[config.mk]
export PLATFORM = ihp-sg13g2
export DESIGN_NAME = ram_n
export DESIGN_NICKNAME = d
export VERILOG_FILES = /design/src/rtl/ram_n.sv
export SDC_FILE = /design/constraint.sdc
export NUM_CORES = 1
export LEC_CHECK = 0
export BUFFER_PORTS_ARGS = -buffer_cell sg13g2_buf_2
export CELL_PAD_IN_SITES_DETAIL_PLACEMENT = 2
export CELL_PAD_IN_SITES_GLOBAL_PLACEMENT = 2
export CORE_ASPECT_RATIO = 1.1
export CORE_MARGIN = 22
export CORE_UTILIZATION = 47
export DETAILED_ROUTE_END_ITERATION = 10
export MAX_ROUTING_LAYER = Metal4
export PLACE_DENSITY = 0.92
export REMOVE_ABC_BUFFERS = 1
export SYNTH_ARGS = -nofsm -noshare
export SYNTH_HDL_FRONTEND = slang
export SYNTH_SLANG_ARGS = --single-unit
[constraint.sdc]
create_clock -name clk -period 2.19 [get_ports clk]
set_clock_uncertainty 0.05 [all_clocks]
set_input_delay 0.438 -clock clk [delete_from_list [all_inputs] [get_ports clk]]
set_output_delay 0.438 -clock clk [all_outputs]
set_load 0.05 [all_outputs]
[src/rtl/ram_n.sv]
// Parametrised data memory: synchronous write port, two combinational read
// ports, and a zero-fill sequencer that sweeps every word after reset or on request.
module ram_n #(
  parameter int WIDTH     = 16,
  parameter int ADDR_BITS = 3
) (
  input  logic                 clk,
  input  logic                 reset,
  input  logic                 load,
  input  logic [ADDR_BITS-1:0] address,
  input  logic [WIDTH-1:0]     in,
  output logic [WIDTH-1:0]     out,
  input  logic [ADDR_BITS-1:0] address_b,
  output logic [WIDTH-1:0]     out_b,
  input  logic                 clear,
  output logic                 busy
);

  localparam int DEPTH = 2 ** ADDR_BITS;

  typedef enum logic {S_CLEAR, S_IDLE} state_t;

  state_t               r_state;
  logic [ADDR_BITS-1:0] r_ptr;
  logic                 r_busy;
  logic [WIDTH-1:0]     r_mem [DEPTH];

  logic                 w_we;
  logic [ADDR_BITS-1:0] w_waddr;
  logic [WIDTH-1:0]     w_wdata;

  // Single write port shared by the sweeper and the user; clear always pre-empts both.
  always_comb begin
    w_we    = 1'b0;
    w_waddr = address;
    w_wdata = in;
    if (!reset) begin
      case (r_state)
        S_CLEAR: begin
          if (!clear) begin
            w_we    = 1'b1;
            w_waddr = r_ptr;
            w_wdata = '0;
          end
        end
        S_IDLE: begin
          if (load && !clear) w_we = 1'b1;
        end
        default: w_we = 1'b0;
      endcase
    end
  end

  always_ff @(posedge clk) begin
    if (w_we) r_mem[w_waddr] <= w_wdata;
  end

  always_ff @(posedge clk or posedge reset) begin
    if (reset) begin
      r_state <= S_CLEAR;
      r_ptr   <= '0;
      r_busy  <= 1'b1;
    end else begin
      case (r_state)
        S_CLEAR: begin
          if (clear) begin
            r_ptr <= '0;
          end else begin
            r_ptr <= r_ptr + 1'b1;
            if (r_ptr == ADDR_BITS'(DEPTH - 1)) begin
              r_state <= S_IDLE;
              r_busy  <= 1'b0;
            end
          end
        end
        S_IDLE: begin
          if (clear) begin
            r_state <= S_CLEAR;
            r_ptr   <= '0;
            r_busy  <= 1'b1;
          end
        end
        default: begin
          r_state <= S_CLEAR;
          r_ptr   <= '0;
          r_busy  <= 1'b1;
        end
      endcase
    end
  end

  // Reads are masked while sweeping so stale or uninitialised words never leak out.
  assign out   = r_busy ? '0 : r_mem[address];
  assign out_b = r_busy ? '0 : r_mem[address_b];
  assign busy  = r_busy;

endmodule

[ihp-sg13g2_excerpts/config.mk]
# From ihp-sg13g2/config.mk (excerpt)
# The design's config.mk overrides what is set with ?=.
export DONT_USE_CELLS += \
sg13g2_lgcp_1 \
sg13g2_sighold \
sg13g2_slgcp_1 \
sg13g2_dfrbp_2
export CORE_MARGIN ?= 17.5
export PLACE_DENSITY ?= 0.65
export MIN_ROUTING_LAYER    ?= Metal2
export MAX_ROUTING_LAYER    ?= Metal5
[ihp-sg13g2_excerpts/tech.lef]
# From ihp-sg13g2/lef/sg13g2_tech.lef (excerpt)
LAYER Metal1
  TYPE ROUTING ;
  DIRECTION HORIZONTAL ;
  PITCH 0.42 ;
  WIDTH 0.16 ;
END Metal1
LAYER Metal2
  TYPE ROUTING ;
  DIRECTION VERTICAL ;
  PITCH 0.48 ;
  WIDTH 0.20 ;
END Metal2
LAYER Metal3
  TYPE ROUTING ;
  DIRECTION HORIZONTAL ;
  PITCH 0.42 ;
  WIDTH 0.20 ;
END Metal3
LAYER Metal4
  TYPE ROUTING ;
  DIRECTION VERTICAL ;
  PITCH 0.48 ;
  WIDTH 0.20 ;
END Metal4
LAYER Metal5
  TYPE ROUTING ;
  DIRECTION HORIZONTAL ;
  PITCH 0.42 ;
  WIDTH 0.20 ;
END Metal5
# From ihp-sg13g2/lef/sg13g2_stdcell.lef (excerpt)
SITE CoreSite
  CLASS CORE ;
  SIZE 0.48 BY 3.78 ;
END CoreSite
[ihp-sg13g2_excerpts/setRC.tcl]
# From ihp-sg13g2/setRC.tcl (excerpt)
# Resistance in kohm and capacitance in pF, per um of wire. Final timing uses extracted values instead.
set_layer_rc -layer Metal2 -resistance 2.53519E-03 -capacitance 1.69121E-04
set_layer_rc -layer Metal3 -resistance 1.54329E-03 -capacitance 1.82832E-04
set_layer_rc -layer Metal4 -resistance 6.31424E-04 -capacitance 1.66454E-04
set_layer_rc -layer Metal5 -resistance 6.84051E-04 -capacitance 8.57431E-05
set_wire_rc -signal -resistance 2.07259E-03 -capacitance 1.73072E-04
set_wire_rc -clock -resistance 2.48603E-03 -capacitance 1.44812E-04
[ihp-sg13g2_excerpts/cells.lib]
/* Parts of the Liberty data used for synthesis and timing (excerpt, values as in the source). It
   holds, for a selection of cell families, the type with the most total area after synthesis (run
   1). It also covers part of the worst setup path after synthesis (run 1). Some of that path's arcs
   have their delay table, in full. Where several tables fit an arc's edges, the slowest sets its
   delay; tables that set no delay on this path are left out. The other tables are samples, cut to
   their first index points. Everything else is left out. */
/* ihp-sg13g2/lib/sg13g2_stdcell_typ_1p20V_25C.lib */
library (sg13g2_stdcell_typ_1p20V_25C) {
  delay_model : table_lookup;
  capacitive_load_unit (1,pf);
  leakage_power_unit : "1pW";
  time_unit : "1ns";
  voltage_unit : "1V";
  nom_temperature : 25;
  nom_voltage : 1.2;
  operating_conditions (sg13g2_stdcell_typ_1p20V_25C) {
    process : 1;
    temperature : 25;
    voltage : 1.2;
  }
  power_lut_template (POWER_7x7ds1) {
    variable_1 : input_transition_time;
    variable_2 : total_output_net_capacitance;
  }
  lu_table_template (TIMING_DELAY_7x7ds1) {
    variable_1 : input_net_transition;
    variable_2 : total_output_net_capacitance;
  }
  power_lut_template (passive_POWER_7x1ds1) {
    variable_1 : input_transition_time;
  }
  cell (sg13g2_a22oi_1) {
    area : 10.8486;
    pin (Y) {
      direction : "output";
      function : "!((A1*A2)+(B1*B2))";
      max_capacitance : 0.3;
      timing () {
        related_pin : "A2";
        timing_sense : negative_unate;
        timing_type : combinational;
        when : "(A1 * B1)";
        cell_rise (TIMING_DELAY_7x7ds1) {
          index_1 ("0.0186, 0.0966, 0.174, 0.3294, 0.6408, 1.263, 2.5074");
          index_2 ("0.001, 0.0234, 0.039, 0.0648, 0.108, 0.18, 0.3");
          values ( \
            "0.0613914, 0.19217, 0.281642, 0.430346, 0.678371, 1.09188, 1.78201", \
            "0.0914372, 0.225951, 0.315976, 0.46448, 0.713476, 1.12657, 1.81727", \
            "0.110246, 0.254308, 0.345001, 0.493732, 0.742196, 1.15669, 1.84546", \
            "0.135567, 0.304329, 0.400462, 0.552075, 0.801306, 1.21529, 1.90483", \
            "0.166234, 0.383976, 0.495571, 0.660718, 0.918833, 1.33579, 2.02576", \
            "0.19977, 0.497113, 0.636707, 0.833165, 1.12242, 1.56313, 2.26241", \
            "0.24372, 0.647254, 0.836079, 1.09066, 1.4424, 1.95054, 2.70573" \
          );
        }
      }
    }
    pin (A1) {
      direction : "input";
      capacitance : 0.00310361;
    }
    pin (A2) {
      direction : "input";
      capacitance : 0.00309569;
    }
    pin (B1) {
      direction : "input";
      capacitance : 0.00303787;
    }
    pin (B2) {
      direction : "input";
      capacitance : 0.00301539;
    }
  }
  cell (sg13g2_buf_2) {
    area : 9.072;
    pin (X) {
      direction : "output";
      function : "A";
      max_capacitance : 0.6;
      timing () {
        related_pin : "A";
        timing_sense : positive_unate;
        timing_type : combinational;
        cell_rise (TIMING_DELAY_7x7ds1) {
          index_1 ("0.0186, 0.0966, 0.174, 0.3294, 0.6408, 1.263, 2.5074");
          index_2 ("0.001, 0.0468, 0.078, 0.1296, 0.216, 0.36, 0.6");
          values ( \
            "0.0560683, 0.126202, 0.169967, 0.241918, 0.362315, 0.562233, 0.895548", \
            "0.0935084, 0.164723, 0.20844, 0.280341, 0.400506, 0.601202, 0.934418", \
            "0.117733, 0.190429, 0.234213, 0.306203, 0.42641, 0.626761, 0.960431", \
            "0.152792, 0.229717, 0.272788, 0.344359, 0.46425, 0.664215, 0.997503", \
            "0.200937, 0.287749, 0.330368, 0.401223, 0.520785, 0.719891, 1.05289", \
            "0.26609, 0.368462, 0.411913, 0.48229, 0.601108, 0.800279, 1.13212", \
            "0.354724, 0.48041, 0.528316, 0.600564, 0.719995, 0.917843, 1.24889" \
          );
        }
      }
    }
    pin (A) {
      direction : "input";
      capacitance : 0.00261926;
    }
  }
  cell (sg13g2_dfrbpq_1) {
    area : 48.9888;
    cell_leakage_power : 510.516;
    pin (Q) {
      direction : "output";
      function : "IQ";
      max_capacitance : 0.3;
    }
    pin (CLK) {
      direction : "input";
      capacitance : 0.00276968;
      internal_power () {
        rise_power (passive_POWER_7x1ds1) {
          index_1 ("0.0186, 0.0966, 0.174");
          values ( \
            "0.0110468, 0.0106605, 0.0106869" \
          );
        }
      }
    }
    pin (D) {
      direction : "input";
      capacitance : 0.00141962;
    }
    pin (RESET_B) {
      direction : "input";
      capacitance : 0.00508666;
    }
    ff (IQ,IQN) {
      clear : "RESET_B'";
      clocked_on : "CLK";
      next_state : "D";
    }
  }
  cell (sg13g2_inv_1) {
    area : 5.4432;
    cell_leakage_power : 63.0032;
    pin (Y) {
      direction : "output";
      function : "!(A)";
      max_capacitance : 0.3;
    }
    pin (A) {
      direction : "input";
      capacitance : 0.00286745;
    }
  }
  cell (sg13g2_mux4_1) {
    area : 38.1024;
    cell_leakage_power : 464.975;
    pin (X) {
      direction : "output";
      function : "(A0*(!S0*!S1))+(A1*(S0*!S1))+(A2*(!S0*S1))+(A3*(S0*S1))";
      max_capacitance : 0.3;
      timing () {
        related_pin : "S0";
        timing_sense : negative_unate;
        timing_type : combinational;
        when : "(A2 * !A3 * S1)";
        cell_fall (TIMING_DELAY_7x7ds1) {
          index_1 ("0.0186, 0.0966, 0.174, 0.3294, 0.6408, 1.263, 2.5074");
          index_2 ("0.001, 0.0234, 0.039, 0.0648, 0.108, 0.18, 0.3");
          values ( \
            "0.194835, 0.275779, 0.316005, 0.376246, 0.473544, 0.633285, 0.898353", \
            "0.234428, 0.315231, 0.355565, 0.416041, 0.513167, 0.672991, 0.938279", \
            "0.259685, 0.3404, 0.380296, 0.440952, 0.538142, 0.697789, 0.963171", \
            "0.296848, 0.377372, 0.417106, 0.477745, 0.574825, 0.734406, 0.999884", \
            "0.352369, 0.433161, 0.472763, 0.533236, 0.630368, 0.789764, 1.05485", \
            "0.432988, 0.514317, 0.554269, 0.61458, 0.711835, 0.871289, 1.13639", \
            "0.545097, 0.628162, 0.66899, 0.729649, 0.827378, 0.987331, 1.25271" \
          );
        }
      }
      internal_power () {
        related_pin : "S1";
        rise_power (POWER_7x7ds1) {
          index_1 ("0.0186, 0.0966");
          index_2 ("0.001, 0.0234, 0.039");
          values ( \
            "0.00743647, 0.00773567, 0.00778137", \
            "0.00772987, 0.00809227, 0.00811607" \
          );
        }
      }
    }
    pin (A0) {
      direction : "input";
      capacitance : 0.0027824;
    }
    pin (A1) {
      direction : "input";
      capacitance : 0.00275974;
    }
    pin (A2) {
      direction : "input";
      capacitance : 0.00278105;
    }
    pin (A3) {
      direction : "input";
      capacitance : 0.00284281;
    }
    pin (S0) {
      direction : "input";
      capacitance : 0.00824878;
    }
    pin (S1) {
      direction : "input";
      capacitance : 0.00501805;
    }
  }
  cell (sg13g2_o21ai_1) {
    area : 9.072;
    cell_leakage_power : 126.64;
    pin (Y) {
      direction : "output";
      function : "!((A1+A2)*B1)";
      max_capacitance : 0.3;
    }
    pin (A1) {
      direction : "input";
      capacitance : 0.00337155;
    }
    pin (A2) {
      direction : "input";
      capacitance : 0.0033406;
    }
    pin (B1) {
      direction : "input";
      capacitance : 0.00320963;
    }
  }
}
=== Use of the excerpt's cells after synthesis (run 1) ===
{| class="wikitable"
|+ Cells by type
! cell type !! number !! area (um^2)
|-
| dfrbpq_1 || 133 || 6,515.5
|-
| mux4_1 || 64 || 2,438.6
|-
| inv_1 || 86 || 468.1
|-
| o21ai_1 || 49 || 444.5
|-
| a22oi_1 || 34 || 368.9
|-
| buf_2 || 21 || 190.5
|-
| types not in the excerpt (22) || 234 || 2,783.3
|-
| all cells || 621 || 13,209.4
|}

=== Cell delays on the worst setup path before layout (run 1) ===
No wires, ideal clock.

* Path kind: input to output
* Input arrival: 0.4380 ns

{| class="wikitable"
|+ Arcs
! cell type !! timing arc !! edge in and out !! slew at the input (ns) !! load capacitance (pF) !! cell delay (ns) !! arrival at the output (ns)
|-
| buf_1 || A to X || rise to rise || 0.0000 || 0.0276 || 0.1191 || 0.5571
|-
| buf_2 || A to X || rise to rise || 0.1207 || 0.0983 || 0.2448 || 0.8019
|-
| mux4_1 || S0 to X || rise to fall || 0.2084 || 0.0030 || 0.2753 || 1.0771
|-
| a22oi_1 || A2 to Y || fall to rise || 0.0413 || 0.0029 || 0.0814 || 1.1586
|-
| inv_1 || A to Y || rise to fall || 0.0694 || 0.0500 || 0.1630 || 1.3216
|}

* Arrival time: 1.3216 ns
* Data required time: 1.7020 ns
* Path slack: 0.3804 ns

==> results of run 1 <==
==> cell usage in the layout (no fill, tap or decap), types with 20 or more instances in the layout <==
cell	instances
buf_2	70
tiehi	128
mux4_1	64
dfrbpq_1	133
inv_1	91
nand2_1	50
mux2_1	65
o21ai_1	49
buf_8	38
a22oi_1	34
buf_1	44
nor2b_1	20
==> Yosys cell counts (3+ instances only) <==
cell	n	area share (%)
buf_1	17	0.93
dfrbpq_1	133	49
nand3_1	4	0.27
inv_1	86	3.5
buf_2	21	1.4
mux2_1	65	8.9
nor2_1	12	0.66
and2_1	19	1.3
nand2b_1	3	0.21
buf_8	4	0.71
nand2_1	50	2.7
buf_4	6	0.66
a21o_1	17	1.6
nand4_1	4	0.33
a22oi_1	34	2.8
mux4_1	64	18
o21ai_1	49	3.4
nor2b_1	20	1.4
==> logic make-up after synthesis <==
logic type      synth area share (%)
other cells                   0.0549
xor+xnor                       0.220
flops                           49.3
buf+inv                         7.29
simple gates                    7.86
compound gates                  7.86
mux                             27.4
==> repair_timing <==
| action | in CTS | in global routing |
|---|---|---|
| setup endpoints to repair | 2 | 14 |
| resized for setup | 1 | 3 |
| setup buffers | 0 | 0 |
==> power breakdown <==
group,total (mW),internal [mW],switching [mW]
sequential,4.58,4.14,0.438
combinational,1.69,0.772,0.922
clock,3.16,2.17,0.989
==> state kept, by name, summed over array words and instances, names as in the netlist <==
register  count
r_ptr         3
busy          1
r_mem       128
r_state       1
==> metrics by stage <==
stage                     std cells  setup slack [ns]  cell area (sq um)
final                           876            0.0454              16300
after global routing            876            0.0235              16300
after CTS                       876            0.0302              16300
after detailed placement        822             0.158              14800
after global placement          822             0.222              14800
after floorplan                 700             0.487              13600
==> critical path, stage by stage, from the launching register on <==
cell      delay [ns]
dfrbpq_1        0.23
inv_1           0.16
nor2_1          0.25
buf_2           0.27
a22oi_1         0.14
inv_1           0.08
buf_2           0.16
==> layer usage <==
layer   routed length, microns  vias to the layer above  global-route usage, %
Metal5                       0                        -                      -
Metal2                   22900                     3229                   34.5
Metal3                   15200                      318                   16.0
Metal4                    2850                        0                   1.37
Metal1                       -                     2740                      -
==> how the worst max path moves through the flow <==
| stage | startpoint | endpoint | slack [ns] | cells after the start |
|---|---|---|---|---|
| finish | busy$_DFFE_PP1P_ | out[0] | 0.05 | 6 |
| CTS | busy$_DFFE_PP1P_ | out_b[13] | 0.03 | 6 |
| global placement | address[0] | r_mem[3][1]$_DFFE_PP_ | 0.22 | 8 |
| detailed placement | address[0] | r_mem[3][8]$_DFFE_PP_ | 0.16 | 8 |
| global route | busy$_DFFE_PP1P_ | out[13] | 0.02 | 6 |
| floorplan | clear | r_mem[0][0]$_DFFE_PP_ | 0.49 | 4 |
==> area by class of cell <==
cell class              instances  area (sq um)
fillers                      1536         11400
flip-flops and latches        133          6520
multi-input cells             353          5720
clock buffers                  49          1500
repair buffers                122          1150
tie cells                     128           929
inverters                      86           468
clock inverters                 5          27.2
==> flow_summary.ini, run 1 <==
[clocking]
cts.sinks = 133
cts_tree = done
cts_root_buf = buf_8
cts_made_buffers = 49
htree_levels = 5
clk_latency_ns = 0.37
cts_hold_buf = 0
ctsLongestPathBuffers = 3
clk_pin_slew_ns = 0.02

[synthesis]
ys_ff_latch = 133
synthCells = 621
syn_area_sq_um = 13200
postSynthAreaPerCell_sq_um = 21.3
yosysUniqueCellTypes = 28
ys_seq_area_share_pct = 49.3
ys.flop_type = dfrbpq_1
ys_warn_count = 1

[cells_and_area]
n_antenna_cell = 0
syn2layout_area_growth_pct = 23.5
nNetsFinal = 899
drive_gt1_share_pct = 15.1
post-route-util_pct = 58.9

[critical_path]
cp.arrival_ns = 1.66
r2r_setup_slack_ns = 0.42
r2r_end = r_mem[5][9]$_DFFE_PP_
endpoint_kind = output port
reg2reg_depth = 6
worstSetupStartpointType = flop
cp_max_fo = 8
cp.required_ns = 1.70
rr_startpoint = r_state$_DFF_PP0_
crit_type = flop to output port

[route]
vias = 6287
postRouteAntennaNets = 0
routed_wl_microns = 41000
post_drt_wl_per_cell_microns = 46.8
drt_iter0_markers = 461
vias_per_cell = 7.18
drt_first_pass_iters = 4
drc = 0

[sta]
drv_fanout = 1
slew_headroom_pct = 84.6
hold_slack_ns = 0.188
setup_tns_ns = 0
slew_violations = 0
fin_crit_ns = 2.14
hold_violations = 0
fin_crit_sh_pct = 97.9
tightest_slew_ns = 0.387
max_freq_mhz = 466
setup_viol = 0
rsz0062_at_grt = no

[place]
globalplace.congestion = 0.632
io_buffer_count = 58
hpwl_microns = 24500

[run_status]
outcome = finished with violations
violations = max-fanout violations

[hold_path]
worstHoldStart = clear
holdPathEnd = r_state$_DFF_PP0_
min_path_type = input pin to flop
whs_path_depth = 2

[global_routing]
track_usage_pct = 17.2
first_global_vias = 6680
gr-total-overflow = 0
grt_max_degree = 17
antenna_found_initial = 0
grt_pass1_wl_microns = 60200

[run]
cap_violations = 0

[die]
taps = 0
ios = 59
core-area_sq_um = 27700
dieArea_sq_um = 44800
dieWidth_microns = 204
die_h_microns = 220
start_util_pct = 47.7
rows = 46

[power_and_ir_drop]
cellPowerDensity_nw_per_um2 = 578
leakagePower_nw = 817
total_power_mw = 9.44
vdd_drop_max_mv = 5.28
Power figures use the tool's default switching activity.
==> run 2: changes to the inputs <==
Settings changed: RECOVER_POWER set to 100.
==> run 2 against run 1 <==
  * Clock power barely moved
  * Clock-buffer cell count did not move
  * Worst setup slack improved by 0.024 ns
  * Sequential power is essentially flat
  * Register-to-register slack lost 0.20 ns
  * Highest routed layer unchanged
  * Utilization down 0.27 points
  * The flow still finishes with violations (max-fanout violations)
  * Worst hold slack barely moved
  * Cell count is the same
  * Cell area is 0.46% lower
  * Global-route usage unchanged
  * Total power down 0.20%
  * Non-clock buffer count did not move
  * Largest power group unchanged
==> flow_summary.ini, run 2 (synthesis results as in run 1) <==
[run_status]
outcome = finished with violations
violations = max-fanout violations

[run]
cap_violations = 0

[sta]
rsz0062_at_grt = no
tightest_slew_ns = 0.628
hold_slack_ns = 0.188
drv_fanout = 1
slew_violations = 0
max_freq_mhz = 472
setup_tns_ns = 0
setup_viol = 0
slew_headroom_pct = 75.0
hold_violations = 0
fin_crit_sh_pct = 96.8
fin_crit_ns = 2.12

[route]
wl_metal2_microns = 23000
vias_per_cell = 7.20
drt_first_pass_iters = 5
post_drt_wl_per_cell_microns = 46.7
routed_wl_microns = 40900
wl_metal3_microns = 15100
drc = 0
vias = 6311
drt_iter0_markers = 461
postRouteAntennaNets = 0
wl_metal4_microns = 2800

[global_routing]
first_global_vias = 6680
grt_max_degree = 17
antenna_found_initial = 0
gr-total-overflow = 0
grt_pass1_wl_microns = 60200
track_usage_pct = 17.2

[place]
hpwl_microns = 24500
io_buffer_count = 58
globalplace.congestion = 0.632

[die]
core-area_sq_um = 27700
rows = 46
start_util_pct = 47.7
ios = 59
dieWidth_microns = 204
die_h_microns = 220
taps = 0
dieArea_sq_um = 44800

[clocking]
htree_levels = 5
cts_hold_buf = 0
cts_root_buf = buf_8
cts.sinks = 133
cts_made_buffers = 49
ctsLongestPathBuffers = 3
cts_tree = done
clk_pin_slew_ns = 0.03
clk_latency_ns = 0.37

[critical_path]
worstSetupStartpointType = flop
crit_type = flop to output port
crit_start = busy$_DFFE_PP1P_
worstSetupEndpoint = out[0]
rr_startpoint = r_state$_DFF_PP0_
reg2reg_depth = 6
endpoint_kind = output port
cp_max_fo = 8
cp.arrival_ns = 1.63
r2r_end = r_mem[5][9]$_DFFE_PP_
r2r_setup_slack_ns = 0.22
cp.required_ns = 1.70

[power_and_ir_drop]
leakagePower_nw = 819
cellPowerDensity_nw_per_um2 = 580
vdd_drop_max_mv = 5.29

[hold_path]
whs_path_depth = 2
min_path_type = input pin to flop

[cells_and_area]
n_antenna_cell = 0
top_regs = r_mem: 128 flops, r_ptr: 3 flops
syn2layout_area_growth_pct = 22.9
nNetsFinal = 899
mostFrequentLayoutCells = 133 x dfrbpq_1, 128 x tiehi, 91 x inv_1
mostFrequentLayoutCell = dfrbpq_1
top_register = r_mem
largest_register_ffs = 128
drive_gt1_share_pct = 12.6
## run 2: cell count changes in the layout (fill, tap and decap cells not counted)
cell / change
nor3_1: +2
buf_2: -17
buf_4: -1
nor3_2: -2
buf_1: +18
nor4_2: -2
nor4_1: +2
## run 2: worst min path at each step
stage / startpoint / endpoint
finish: clear / r_state$_DFF_PP0_
global route: in[9] / r_mem[4][9]$_DFFE_PP_
CTS: clear / r_state$_DFF_PP0_
detailed placement: r_mem[5][12]$_DFFE_PP_ / r_mem[5][12]$_DFFE_PP_
global placement: r_mem[5][0]$_DFFE_PP_ / r_mem[5][0]$_DFFE_PP_
floorplan: r_mem[5][0]$_DFFE_PP_ / r_mem[5][0]$_DFFE_PP_
## run 2: stage by stage
stage | cells | utilization [%] | instance area (sq um) | setup slack (ns) | power [mW]
after global routing | 876 | 58.6 | 16200 | 0.0224 | 9.70
after global placement | 822 | 53.3 | 14800 | 0.222 | 5.97
after floorplan | 700 | - | 13600 | 0.487 | 5.50
after detailed placement | 822 | 53.3 | 14800 | 0.158 | 6.10
final | 876 | 58.6 | 16200 | 0.0692 | 9.42
after CTS | 876 | 58.9 | 16300 | 0.0302 | 9.39
## run 2: worst max-delay path, stage by stage (launching register included)
cell and delay [ns]:
dfrbpq_1 0.22, inv_1 0.16, nor2_1 0.23, buf_2 0.26, a22oi_1 0.14, inv_1 0.08
buf_2 0.17
## run 2: layout make-up
type | instances | area, sq um
timing repair buffer | 122 | 1110
tie | 128 | 929
fill | 1546 | 11500
inverter | 86 | 468
clock buffer | 49 | 1500
sequential | 133 | 6520
clock inverter | 5 | 27.2
multi-input combinational | 353 | 5690
## run 2: layer usage
layer | vias up | track usage (%) | part of all wire [%]
Metal1 | 2743 | - | -
Metal2 | 3243 | 34.5 | 56
Metal3 | 325 | 16.0 | 37
Metal4 | 0 | 1.37 | 6.8
Metal5 | - | - | 0
## run 2: timing repair
action | CTS | global route
gates resized for setup | 1 | 3
cloned | 0 | 0
setup buffers | 0 | 0
endpoints found under the setup margin | 2 | 14
## run 2: power by group
group	total, mW	internal (mW)	switching [mW]
sequential	4.58	4.14	0.436
combinational	1.68	0.757	0.920
clock	3.16	2.17	0.989
total	9.42	7.07	2.35
==> run 3: changes to the inputs <==
Settings changed: CORE_UTILIZATION 47 to 45, PLACE_DENSITY 0.92 to 0.89.
==> run 3 against run 2 <==
  * The run still ends with max-fanout violations unresolved
  * Worst setup slack gained 0.037 ns
  * First-iteration DRC count down 12%
  * Total power is 0.27% lower
  * Worst hold slack improved by 0.013 ns
  * Wire length decreased by 2.9%
  * Sequential share of layout area shrank 0.18 points
  * Critical path depth shrank 1
  * Non-clock buffer count rose by 5
  * Clock-buffer cell count unchanged
==> flow_summary.ini, run 3 (synthesis results as in run 1) <==
[place]
io_buffer_count = 58
globalplace.congestion = 0.602
hpwl_microns = 23900

[clocking]
cts_tree = done
cts_resized = 0
cts_made_buffers = 49
ctsLongestPathBuffers = 3
clk_pin_slew_ns = 0.03
clk_latency_ns = 0.37
cts.sinks = 133
post-cts-setup-buffers = 0
htree_levels = 5
cts_hold_buf = 0
cts_root_buf = buf_8

[die]
taps = 0
rows = 47
start_util_pct = 45.6
dieWidth_microns = 207
core-area_sq_um = 29000
die_h_microns = 224
dieArea_sq_um = 46400
ios = 59

[cells_and_area]
top_regs = r_mem: 128 flops, r_ptr: 3 flops
drive_gt1_share_pct = 11.7
largest_register_ffs = 128
nNetsFinal = 904
top_register = r_mem
fillCellCount = 1626
mostFrequentLayoutCell = dfrbpq_1
mostFrequentLayoutCells = 133 x dfrbpq_1, 128 x tiehi, 91 x inv_1
syn2layout_area_growth_pct = 23.5
n_antenna_cell = 0

[route]
drt_iter0_markers = 405
drt_first_pass_iters = 4
postRouteAntennaNets = 0
wl_metal2_microns = 21700
wl_metal3_microns = 15900
post_drt_wl_per_cell_microns = 45.1
vias_per_cell = 7.05
vias = 6209
drc = 0
routed_wl_microns = 39800
wl_metal4_microns = 2150

[critical_path]
endpoint_kind = output port
crit_start = busy$_DFFE_PP1P_
cp_max_fo = 7
cp.arrival_ns = 1.60
worstSetupStartpointType = flop
rr_startpoint = r_state$_DFF_PP0_
crit_type = flop to output port
cp.required_ns = 1.70

[sta]
hold_slack_ns = 0.201
drv_fanout = 1
fin_crit_sh_pct = 95.2
tightest_slew_ns = 0.551
setup_viol = 0
slew_headroom_pct = 78.0
fin_crit_ns = 2.08
setup_tns_ns = 0
hold_violations = 0
rsz0062_at_grt = no
slew_violations = 0
max_freq_mhz = 480

[global_routing]
grt_pass1_wl_microns = 57900
track_usage_pct = 15.8
first_global_vias = 6578
gr-total-overflow = 0
grt_max_degree = 17
antenna_found_initial = 0

[run]
cap_violations = 0

[power_and_ir_drop]
leakagePower_nw = 897
cellPowerDensity_nw_per_um2 = 576
vdd_drop_max_mv = 8.76

[hold_path]
worstHoldStart = clear
min_path_type = input pin to flop

[run_status]
outcome = finished with violations
violations = max-fanout violations
## run 3: per-layer routing
metal | GRT usage (%) | vias up | part of all wire (%)
Metal5 | - | - | 0
Metal3 | 16.3 | 260 | 40
Metal2 | 30.5 | 3188 | 55
Metal4 | 0.479 | 0 | 5.4
Metal1 | - | 2761 | -
## run 3: critical path, cell delays in order, from the launching register on
cell	delay [ns]
dfrbpq_1	0.20
and2_1	0.23
buf_1	0.30
a22oi_1	0.20
inv_1	0.07
buf_1	0.22
## run 3: area by class of cell
class                   count  area [sq um]  share of cell area (%)
multi-input cells         353          5690                    34.9
repair buffers            127          1180                    7.25
clock buffers              49          1500                    9.22
inverters                  86           468                    2.87
tie cells                 128           929                    5.69
flip-flops and latches    133          6520                    39.9
clock inverters             5          27.2                   0.167
## run 3: final timing paths
| path | slack [ns] | to | cells past startpoint |
|---|---|---|---|
| worst max register to register | 0.22 | r_mem[5][9]$_DFFE_PP_ | 6 |
| worst min register to register | 0.28 | r_mem[6][6]$_DFFE_PP_ | 2 |
| max in group asynchronous | 1.71 | r_ptr[0]$_DFFE_PP0P_ | 2 |
| worst max-delay path | 0.11 | out[15] | 5 |
| min in group asynchronous | 0.36 | busy$_DFFE_PP1P_ | 2 |
| worst min-delay path | 0.20 | r_ptr[2]$_DFFE_PP0P_ | 2 |
## run 3: stage by stage
| step | utilization [%] | cells | area [sq um] | setup WS [ns] | power [mW] |
|---|---|---|---|---|---|
| 4_1_cts | 56.7 | 881 | 16500 | 0.166 | 9.39 |
| 5_1_grt | 56.3 | 881 | 16300 | 0.0393 | 9.65 |
| 3_3_place_gp | 51.5 | 827 | 14900 | 0.320 | 5.99 |
| 2_1_floorplan | - | 700 | 13600 | 0.487 | 5.50 |
| 3_5_place_dp | 51.5 | 827 | 14900 | 0.300 | 6.10 |
| 6_report | 56.3 | 881 | 16300 | 0.106 | 9.39 |
## run 3: power breakdown
| part | total [mW] | switching, mW | internal (mW) |
|---|---|---|---|
| Combinational | 1.65 | 0.899 | 0.752 |
| Clock | 3.19 | 1.01 | 2.17 |
| Sequential | 4.56 | 0.414 | 4.14 |
| Total | 9.39 | 2.32 | 7.07 |
